`src/rtl/tx_frame_build.sv`:
```
// tx_frame_build
//
// Builds one Ethernet frame per accepted send request as a stream of 16-bit
// words numbered from 1: three destination MAC words, three source MAC words,
// the EtherType, then the payload read from the transmit buffer, then zero
// padding up to MIN_WORDS. After the last word it pulses o_sendDn and holds
// off for IFG_WORDS idle cycles before it accepts another request.
//
// Handshake: this is a push interface with no back-pressure. o_tx_valid is
// high on every cycle of a frame, and the words are contiguous. The buffer
// side is a read strobe: o_pl_rd_en at cycle t means i_pl_data holds the
// next payload word at cycle t+1. i_send_req is a level that is looked at
// only in IDLE.
//
// Ports
//   i_clk, i_rst_n        clock (rising edge), asynchronous active-low reset
//   i_local_node_mac      source MAC, latched at acceptance
//   i_send_req            send request level
//   i_dst_mac, i_eth_type destination MAC / EtherType, latched at acceptance
//   i_payload_len         payload bytes, latched at acceptance
//   o_pl_rd_en, i_pl_data transmit buffer read strobe / data (1-cycle latency)
//   o_tx_data, o_tx_valid frame word and its valid
//   o_wordNum             current word number 1..N, 0 when not valid
//   o_tx_sof, o_tx_eof    first / last word markers
//   o_sendDn              one-cycle pulse after the last word
//   o_send_busy           block is not in IDLE
//   o_len_err             one-cycle pulse when a request is rejected
module tx_frame_build #(
  parameter int MIN_WORDS = 30,
  parameter int MAX_LEN   = 1500,
  parameter int IFG_WORDS = 6
) (
  input  logic        i_clk,
  input  logic        i_rst_n,
  input  logic [47:0] i_local_node_mac,
  input  logic        i_send_req,
  input  logic [47:0] i_dst_mac,
  input  logic [15:0] i_eth_type,
  input  logic [10:0] i_payload_len,
  output logic        o_pl_rd_en,
  input  logic [15:0] i_pl_data,
  output logic [15:0] o_tx_data,
  output logic        o_tx_valid,
  output logic [9:0]  o_wordNum,
  output logic        o_tx_sof,
  output logic        o_tx_eof,
  output logic        o_sendDn,
  output logic        o_send_busy,
  output logic        o_len_err
);

  localparam int GW = (IFG_WORDS > 1) ? $clog2(IFG_WORDS) : 1;

  typedef enum logic [2:0] {
    S_IDLE,
    S_HDR,
    S_PAYLOAD,
    S_PAD,
    S_DONE,
    S_GAP
  } state_t;

  state_t        state_q;
  logic [9:0]    word_q;      // word currently presented
  logic [9:0]    n_q;         // total words N
  logic [9:0]    last_pl_q;   // 7+P, number of the last payload word
  logic          odd_q;       // payload length is odd
  logic [47:0]   dst_q;
  logic [47:0]   src_q;
  logic [15:0]   type_q;
  logic [15:0]   data_q;      // header / pad word
  logic          valid_q;
  logic          sof_q;
  logic          eof_q;
  logic          dn_q;
  logic          err_q;
  logic          rd_q;
  logic [GW-1:0] gap_q;

  // Request decode, used only in the acceptance cycle.
  logic [9:0] acc_p;
  logic [9:0] acc_last;
  logic [9:0] acc_n;
  logic       len_bad;

  assign acc_p    = {1'b0, i_payload_len[10:1]} + {9'b0, i_payload_len[0]};
  assign acc_last = 10'd7 + acc_p;
  assign acc_n    = (acc_last < 10'(MIN_WORDS)) ? 10'(MIN_WORDS) : acc_last;
  assign len_bad  = (i_payload_len > 11'(MAX_LEN));

  // Next word number and the header word it carries (if any).
  logic [9:0]  nxt;
  logic [15:0] hdr_nxt;

  assign nxt = word_q + 10'd1;

  always_comb begin
    hdr_nxt = 16'h0000;
    case (nxt)
      10'd1:   hdr_nxt = dst_q[47:32];
      10'd2:   hdr_nxt = dst_q[31:16];
      10'd3:   hdr_nxt = dst_q[15:0];
      10'd4:   hdr_nxt = src_q[47:32];
      10'd5:   hdr_nxt = src_q[31:16];
      10'd6:   hdr_nxt = src_q[15:0];
      10'd7:   hdr_nxt = type_q;
      default: hdr_nxt = 16'h0000;
    endcase
  end

  always_ff @(posedge i_clk or negedge i_rst_n) begin
    if (!i_rst_n) begin
      state_q   <= S_IDLE;
      word_q    <= '0;
      n_q       <= '0;
      last_pl_q <= '0;
      odd_q     <= 1'b0;
      dst_q     <= '0;
      src_q     <= '0;
      type_q    <= '0;
      data_q    <= '0;
      valid_q   <= 1'b0;
      sof_q     <= 1'b0;
      eof_q     <= 1'b0;
      dn_q      <= 1'b0;
      err_q     <= 1'b0;
      rd_q      <= 1'b0;
      gap_q     <= '0;
    end else begin
      err_q <= 1'b0;
      case (state_q)
        S_IDLE: begin
          if (i_send_req) begin
            if (len_bad) begin
              err_q <= 1'b1;
            end else begin
              dst_q     <= i_dst_mac;
              src_q     <= i_local_node_mac;
              type_q    <= i_eth_type;
              odd_q     <= i_payload_len[0];
              n_q       <= acc_n;
              last_pl_q <= acc_last;
              word_q    <= 10'd1;
              data_q    <= i_dst_mac[47:32];
              valid_q   <= 1'b1;
              sof_q     <= 1'b1;
              eof_q     <= 1'b0;
              rd_q      <= 1'b0;
              state_q   <= S_HDR;
            end
          end
        end

        S_HDR, S_PAYLOAD, S_PAD: begin
          sof_q <= 1'b0;
          if (word_q == n_q) begin
            state_q <= S_DONE;
            word_q  <= '0;
            data_q  <= '0;
            valid_q <= 1'b0;
            eof_q   <= 1'b0;
            rd_q    <= 1'b0;
            dn_q    <= 1'b1;
          end else begin
            word_q <= nxt;
            eof_q  <= (nxt == n_q);
            // The strobe leads the payload word by one cycle, so it covers
            // words 7..6+P; nothing is fetched when P=0 (last_pl_q = 7).
            rd_q   <= (nxt >= 10'd7) && (nxt < last_pl_q);
            if (nxt <= 10'd7) begin
              state_q <= S_HDR;
              data_q  <= hdr_nxt;
            end else if (nxt <= last_pl_q) begin
              state_q <= S_PAYLOAD;
              data_q  <= '0;
            end else begin
              state_q <= S_PAD;
              data_q  <= '0;
            end
          end
        end

        S_DONE: begin
          dn_q    <= 1'b0;
          gap_q   <= '0;
          state_q <= S_GAP;
        end

        S_GAP: begin
          if (gap_q == GW'(IFG_WORDS - 1)) begin
            state_q <= S_IDLE;
          end else begin
            gap_q <= gap_q + 1'b1;
          end
        end

        default: state_q <= S_IDLE;
      endcase
    end
  end

  // Payload words pass straight through from the buffer; an odd length
  // leaves the low byte of the final payload word unused, so it is zeroed.
  always_comb begin
    o_tx_data = data_q;
    if (state_q == S_PAYLOAD) begin
      o_tx_data = i_pl_data;
      if (odd_q && (word_q == last_pl_q)) begin
        o_tx_data[7:0] = 8'h00;
      end
    end
  end

  assign o_tx_valid  = valid_q;
  assign o_wordNum   = word_q;
  assign o_tx_sof    = sof_q;
  assign o_tx_eof    = eof_q;
  assign o_sendDn    = dn_q;
  assign o_len_err   = err_q;
  assign o_pl_rd_en  = rd_q;
  assign o_send_busy = (state_q != S_IDLE);

endmodule

```
`config.mk`:
```
export PLATFORM = asap7
export DESIGN_NAME = tx_frame_build
export DESIGN_NICKNAME = d
export VERILOG_FILES = /design/src/rtl/tx_frame_build.sv
export SDC_FILE = /design/constraint.sdc
export NUM_CORES = 1
export LEC_CHECK = 0
export BUFFER_PORTS_ARGS = -buffer_cell BUFx4_ASAP7_75t_R
export CAP_MARGIN = 20
export CORE_ASPECT_RATIO = 1.4
export CORE_MARGIN = 3
export CORE_UTILIZATION = 55
export CORNER = WC
export CTS_CLUSTER_SIZE = 25
export DETAILED_ROUTE_END_ITERATION = 6
export GPL_ROUTABILITY_DRIVEN = 0
export PLACE_DENSITY_LB_ADDON = 0.12
export RECOVER_POWER = 100
export SYNTH_ARGS = -nofsm -noshare
export SYNTH_HDL_FRONTEND = slang
export SYNTH_SLANG_ARGS = --single-unit
```
`constraint.sdc`:
```
# times in ps, capacitances in fF
create_clock -name i_clk -period 740 [get_ports i_clk]
set_input_delay 74 -clock i_clk [delete_from_list [all_inputs] [get_ports i_clk]]
set_output_delay 74 -clock i_clk [all_outputs]
set_load 1 [all_outputs]
```
==> results of run 1 <==
[worst reg2reg max path, stage by stage, from the launching register on]
cell and delay, ps:
DFFASRHQNx1 94, BUFx2 61, OR4x1 93, NAND2x1 44, AO21x2 85, AO221x1 153, OA21x2 71, NAND2x1 16
AO222x2 64
[logic make-up (layout without fill, tap and decap cells)]
family | after synthesis | count (layout)
AO/OA/AOI/OAI | 322 | 322
XOR/XNOR | 25 | 25
buffers and inverters | 144 | 390
flip-flops | 166 | 166
other | 1 | 166
AND/OR/NAND/NOR | 366 | 366
[registers in the layout (all words and copies together), names as in the netlist, 5 cells and up]
name and flops:
n_q 10, last_pl_q 5, o_wordNum 10, data_q 16, src_q 48, type_q 16, dst_q 48
[what timing repair did]
action	4_1_cts	5_1_grt
endpoints found under the hold margin	181	0
setup buffers	0	0
hold buffers	116	0
[placed cells by master (no fill, tap or decap), drive strengths merged, types with 14 or more instances in the layout]
master     count
AO221         52
INV           53
NAND2         44
XOR2          17
DFFASRHQN    166
NOR2         145
OR3           21
OA211         15
AO21         174
AND3          14
OA21          33
OR4           66
AND2          18
OR2           40
TIEHI        166
BUF          337
[worst paths after layout]
path / depth (start not counted) / slack [ps] / from / to
hold / removal: 4 / 10 / i_payload_len[7] / n_q[6]
hold reg to reg: 1 / 102 / gap_q[2] / gap_q[2]
setup / recovery: 8 / 47 / o_wordNum[1] / data_q[13]
max in group asynchronous: 3 / 492 / i_rst_n / o_wordNum[5]
setup reg to reg: 8 / 47 / o_wordNum[1] / data_q[13]
min in group asynchronous: 3 / 54 / i_rst_n / src_q[16]
[layer usage]
| layer | vias to the layer above | part of all wire, % | wire [µm] |
|---|---|---|---|
| M2 | 6279 | 29 | 1220 |
| M1 | 4279 | - | - |
| M6 | 2 | 0 | 0 |
| M7 | - | 0.024 | 1 |
| M5 | 4 | 7.6 | 314 |
| M3 | 1044 | 48 | 1990 |
| M4 | 163 | 15 | 627 |
[per-stage QoR]
stage          cell area, µm²  hold slack [ps]  total power (µW)  setup WS [ps]  instances
2_1_floorplan             152             45.8               872            156       1189
3_3_place_gp              169             96.6               972           80.0       1427
3_5_place_dp              169             95.4               977           68.6       1427
4_1_cts                   183             8.61              1170           60.7       1575
5_1_grt                   182             3.77              1210           32.7       1575
6_report                  182             10.1              1180           47.2       1575
[final cells by class]
| type | instances | area, µm² |
|---|---|---|
| fill | 1308 | 75.8 |
| multi-input combinational | 713 | 72.8 |
| sequential | 166 | 62.9 |
| timing repair buffer | 312 | 27.9 |
| tie | 166 | 7.26 |
| clock buffer | 25 | 4.68 |
| tap | 140 | 4.08 |
| inverter | 46 | 2.03 |
| clock inverter | 7 | 0.685 |
[where the power goes]
part           total (µW)  switching [µW]  internal [µW]
logic                 560             254            305
clock network         186            80.2            106
registers             431            91.3            339
==> impl_results.md, run 1 <==
* Synth Flop Type: DFFASRHQNx1
* Critical Path End Type: flop
* CTS Root Cell: BUFx4
* Top cell type by total area after synthesis: DFFASRHQNx1
* Max Cap Viol at 0
* Via-to-Cell Ratio at 7.47
* Most numerous cell in the Yosys netlist: AO21x1
* Final core utilization at 70.6%
* Die W at 19.7 µm
* Post-synthesis compound-gate area fraction at 23.9%
* Pleak at 1.84 µW
* First-pass GRT wire length at 6.13 mm
* H-Tree Depth at 4
* Top cells by area, synth: DFFASRHQNx1, AO21x1, NOR2x1
* DR WL/cell at 2.63 µm
* Remaining DRCs at 0
* Max VDD drop at 0.00216 V
* Grt M3 use at 19.3%
* Top cells by count, synth: AO21x1, DFFASRHQNx1, NOR2x1, BUFx2, OR4x1
* Critical Path Slowest Stage Cell: AO221x1
* Global Route M4 Usage at 5.09%
* Syn Inst Count at 1024
* Period minus WS final at 693 ps
* CP arrival at 809 ps
* CP cell instances: BUFx2 > OR4x1 > NAND2x1 > AO21x2 > AO221x1 > OA21x2 > NAND2x1 > AO222x2
* IO Pins at 175
* Adder-cell share of the synthesized area at 0%
* Synth Cell Area at 145 µm²
* Worst Tran Pin Value at 537 ps
* Worst path bufs/invs at 1
* CP top delay family: compound AO/OA/AOI/OAI gates
* Port Buf Inserts at 174
* CTS Buffer Depth at 2
* Grt total ovfl at 0
* Setup violators final at 0
* CP most frequent cell: NAND2x1
* CTS Sinks at 166
* Slew Limit Fails at 325
* RSZ-0062 raised after global routing: no
* Violated checks: max-slew violations
* Worst setup SP type: flop
* Simple-gate share of the synthesized area at 23.5%
* Synth top area share at 43.4%
* Setup TNS at 0 ps
* Main combinational cell family by area after synthesis: compound AO/OA/AOI/OAI gates
* Worst Skew at 9.00 ps
* Mean post-synth cell area at 0.142 µm²
* HP Class: in2reg
* DP HPWL at 3.14 mm
* Seq/Total Area, Yosys at 43.4%
* Clock latency at the later pin of the worst-skew pair at 129 ps
* XOR/XNOR Fraction of Synth Area at 2.76%
* Row count at 70
* Fin. Hold Viols at 0
* Core area at 258 µm²
* CTS Buf Count at 17
* Vias at 11800
* Worst-path clk slew at 25 ps
* Synth warn at 1
* Distinct cells, synth at 37
* Max incr delay on CP at 150 ps
* Total die area at 498 µm²
* Achievable frequency at 1.44 GHz
* Final worst path period share at 93.6%
* Die Ht at 25.2 µm
* Layout area overhead at 25.6%
* NumNets Final at 1564
* M2 GRT Util at 19.0%
* Number of diodes at 0
* Share of cells above drive strength 1 at 34.6%
* Iteration-0 DRC Markers at 534
* Worst Setup Path Type: reg2reg
* Slew headroom at -67.9%
* Vias in the first global route at 10500
* Initial Util at 56.2%
* Crit-path max FO at 25
* First-pass DRT Iterations at 5
* Tot GR Track Use at 9.78%
* Async SR Flop Fraction at 100%
* CTS tree: done
* Status: complete, but fails checks
* Yosys reg bits at 166
* Largest net degree at the start of global routing at 83
* Busiest layer in global routing: M3
* PD cells at 6450 nW/µm²
* Req. time, crit path at 856 ps
* DRT Wirelength at 4.15 mm
* Final ANT Viol Nets at 0
(Power assumes the default switching activity.)
==> inputs of run 2 (changes only) <==
- clock period: 740 -> 750 ps (I/O delays scaled with it)
==> impl_results.md, run 2 (synthesized netlist as in run 1, its figures left out) <==
* Worst Setup Path Type: reg2reg
* Critical Path End Type: flop
* RSZ-0062 raised after global routing: no
* Largest registers: dst_q: 48 flops, src_q: 48 flops
* Total die area at 498 µm²
* Placed cell area at 169 µm²
* Layout area overhead at 25.8%
* Worst Skew at 8.88 ps
* Final worst path period share at 92.8%
* Slew Limit Fails at 220
* Port Buf Inserts at 174
* Worst Tran Pin Value at 469 ps
* Fillers at 1342
* Fin area at 183 µm²
* Row count at 70
* Final WS setup at 54.2 ps
* CTS Buffer Depth at 2
* CTS Root Cell: BUFx4
* Violated checks: max-slew violations
* Setup violators final at 0
* Dpl ws at 95.7 ps
* Number of diodes at 0
* Die Ht at 25.2 µm
* Vias in the first global route at 10400
* Status: complete, but fails checks
* HP Class: in2reg
* Grt total ovfl at 0
* Slew headroom at -46.6%
* Setup TNS at 0 ps
* Remaining DRCs at 0
* CTS Buf Count at 17
* Worst setup SP type: flop
* Vias at 11700
* CTS Sinks at 166
* Tot GR Track Use at 9.57%
* CP arrival at 811 ps
* Most frequent cells in the layout: BUFx4, AO21x1, DFFASRHQNx1, TIEHIx1, NOR2x1
* Crit-path max FO at 37
* DR WL/cell at 2.57 µm
* Final ANT Viol Nets at 0
* Post_cts resized at 0
* First-pass DRT Iterations at 5
* Iteration-0 DRC Markers at 448
* Clock latency at the later pin of the worst-skew pair at 129 ps
* CTS tree: done
* Max Cap Viol at 0
* Dpl cells at 1431
* Commonest non-fill, non-tap cell in the layout: BUFx4
* Period minus WS final at 696 ps
* Largest net degree at the start of global routing at 69
* Fin. Hold Viols at 0
* H-Tree Depth at 4
* PD cells at 6350 nW/µm²
* Via-to-Cell Ratio at 7.41
* Share of cells above drive strength 1 at 34.9%
* Die W at 19.7 µm
* Req. time, crit path at 866 ps
* Achievable frequency at 1.44 GHz
* Worst-path clk slew at 27 ps
* DP HPWL at 3.03 mm
* NumNets Final at 1569
* Core area at 258 µm²
* Final cell count without fillers at 1580
* First-pass GRT wire length at 6.01 mm
* Initial Util at 56.2%
* Max VDD drop at 0.00224 V
* IO Pins at 175
* DRT Wirelength at 4.06 mm
* Pleak at 1.84 µW
## run 2: repair_timing
item                                   CTS  global route
hold buffers                           117             0
endpoints found under the hold margin  209             0
setup buffers                            0             0
## run 2: layer usage
layer	part of all wire [%]	vias up	GRT usage [%]	routed length, µm
M7	0	-	0	0
M6	0.074	0	0	3
M5	6.6	2	4.34	266
M4	15	144	4.94	617
M3	47	1000	18.5	1920
M2	31	6269	19.3	1240
M1	-	4289	-	-
## run 2: layout make-up
class	count	area (µm²)	share of cell area [%]
Inverter	46	2.03	1.11
Clock buffer	24	4.58	2.51
Sequential cell	166	62.9	34.5
Timing Repair Buffer	317	28.2	15.5
Clock inverter	8	0.729	0.399
Tie cell	166	7.26	3.98
Tap cell	140	4.08	2.24
Multi-Input combinational cell	713	72.8	39.8
## run 2: critical path, cell delays in order, from the launching register on
cell	delay, ps
DFFASRHQNx1	93
BUFx2	59
INVx1	188
BUFx5	130
OR4x1	47
AO221x1	44
OA21x2	35
NAND2x1	14
AO222x2	62
## run 2: worst paths after layout
kind | from | to | slack, ps | cells after the start
setup / recovery | o_wordNum[2] | data_q[7] | 54 | 8
hold / removal | i_local_node_mac[21] | src_q[21] | 12 | 3
setup reg to reg | o_wordNum[2] | data_q[7] | 54 | 8
hold reg to reg | gap_q[2] | gap_q[2] | 99 | 1
max in group asynchronous | i_rst_n | o_wordNum[9] | 323 | 4
min in group asynchronous | i_rst_n | src_q[16] | 105 | 3
## run 2: through the flow
step                      utilization [%]  total power, µW  hold WS [ps]
after floorplan                         -              861          46.8
after global placement               65.5              959          99.9
after detailed placement             65.5              964          99.7
after CTS                            70.9             1150          7.42
after global routing                 70.7             1190          3.54
final                                70.7             1160          11.9
## run 2: where the power goes
part | internal (µW) | switching (µW)
Combinational | 301 | 251
Clock | 103 | 79.3
Sequential | 335 | 88.7
Total | 738 | 419
==> inputs of run 3 (changes only) <==
- GPL_TIMING_DRIVEN: unset -> 0
==> impl_results.md, run 3 (synthesized netlist as in run 1, its figures left out) <==
* Core area at 258 µm²
* NumNets Final at 1643
* Dpl ws at 107 ps
* Postcts setup bufs at 0
* Register Area at 62.9 µm²
* Final WS setup at 37.3 ps
* Commonest non-fill, non-tap cell in the layout: BUFx2
* IO Pins at 175
* Largest net degree at the start of global routing at 62
* Worst Tran Pin Value at 434 ps
* Most frequent cells in the layout: BUFx2, BUFx4, AO21x1
* HP Class: in2reg
* Period minus WS final at 713 ps
* Setup violators final at 0
* Slew Limit Fails at 170
* Violated checks: max-slew violations
* Grt total ovfl at 0
* CTS Sinks at 166
* Die W at 19.7 µm
* Iteration-0 DRC Markers at 345
* CP arrival at 807 ps
* Status: complete, but fails checks
* Critical Path End Type: flop
* Die Ht at 25.2 µm
* Via-to-Cell Ratio at 7.45
* Req. time, crit path at 845 ps
* Pleak at 1.95 µW
* H-Tree Depth at 4
* Initial Util at 56.2%
* Fillers at 1327
* DP HPWL at 3.36 mm
* Share of cells above drive strength 1 at 37.8%
* Multi-input gate area at 72.7 µm²
* Setup TNS at 0 ps
* RSZ-0062 raised after global routing: no
* Worst Skew at 10.3 ps
* Achievable frequency at 1.40 GHz
* Total die area at 498 µm²
* Clock latency at the later pin of the worst-skew pair at 129 ps
* PD cells at 6260 nW/µm²
* Worst-path clk slew at 26 ps
* First-pass GRT wire length at 6.35 mm
* Vias at 12300
* Max Cap Viol at 0
* CTS Buffer Depth at 2
* Layout area overhead at 29.2%
* CTS Buf Count at 17
* Vias in the first global route at 11100
* Max VDD drop at 0.00246 V
* DRT Wirelength at 4.31 mm
* Largest registers: dst_q: 48 flops, src_q: 48 flops
* Fin. Hold Viols at 0
* Port Buf Inserts at 174
* Final core utilization at 72.6%
* DR WL/cell at 2.61 µm
* Remaining DRCs at 0
* Number of diodes at 0
* Row count at 70
* First-pass DRT Iterations at 4
* Worst setup SP type: flop
* Slew headroom at -35.6%
* Final ANT Viol Nets at 0
* Crit-path max FO at 10
* CTS Root Cell: BUFx4
* Final worst path period share at 95.0%
* Tot GR Track Use at 10.2%
* Worst Setup Path Type: reg2reg
* CTS tree: done
[run 3: changes by cell type in the layout (fill, tap and decap cells not counted), sizes merged]
cell	previous run	this run
BUF	341	414
INV	54	55
[run 3: metrics by stage]
| stage | total power (µW) | area [µm²] | cells | hold slack, ps |
|---|---|---|---|---|
| after floorplan | 861 | 152 | 1189 | 46.8 |
| after global placement | 983 | 174 | 1503 | 99.5 |
| after detailed placement | 990 | 175 | 1505 | 91.6 |
| after CTS | 1170 | 189 | 1653 | 3.61 |
| after global routing | 1210 | 188 | 1654 | 5.37 |
| final | 1170 | 188 | 1654 | 12.4 |
[run 3: path summary, 6_finish.rpt]
path / slack [ps] / cells after the start / start / endpoint
worst max-delay path: 37 / 10 / o_wordNum[4] / data_q[13]
worst min-delay path: 12 / 3 / i_dst_mac[15] / dst_q[15]
worst max register to register: 37 / 10 / o_wordNum[4] / data_q[13]
worst min register to register: 101 / 1 / gap_q[2] / gap_q[2]
max in group asynchronous: 282 / 5 / i_rst_n / dst_q[6]
min in group asynchronous: 85 / 4 / i_rst_n / o_tx_sof
[run 3: per-layer routing]
metal  wire [µm]  share of wire (%)  vias up  GRT usage (%)
M5           277                6.4        4           4.35
M3          2110                 49     1069           20.7
M6             1              0.023        0              0
M1             -                  -     4437              -
M4           678                 16      184           5.25
M2          1240                 29     6621           19.5
M7             0                  0        -              0
[run 3: what timing repair did]
item | CTS | global route
setup endpoints to repair | 0 | 0
hold endpoints to repair | 170 | 16
hold buffers | 116 | 1
[run 3: critical path, stage by stage (launching register included)]
cell and delay, ps:
DFFASRHQNx1 86, BUFx2 53, OR5x1 87, OR3x1 85, OR3x1 87, AO221x1 56
BUFx2 44, BUFx2 55, OA21x2 52, NAND2x1 27, AO222x2 40
[run 3: area by class of cell]
type	count	area share, %
buffer	98	3.81
clock buffer	23	2.22
clock inverter	9	0.435
inverter	46	1.07
multi-input combinational	713	38.8
sequential	166	33.6
tap	140	2.18
tie	166	3.87
timing repair buffer	293	14.1
[run 3: report_power, final]
part           internal (µW)  switching (µW)
sequential               335            82.6
clock                   93.8            79.3
combinational            312             271
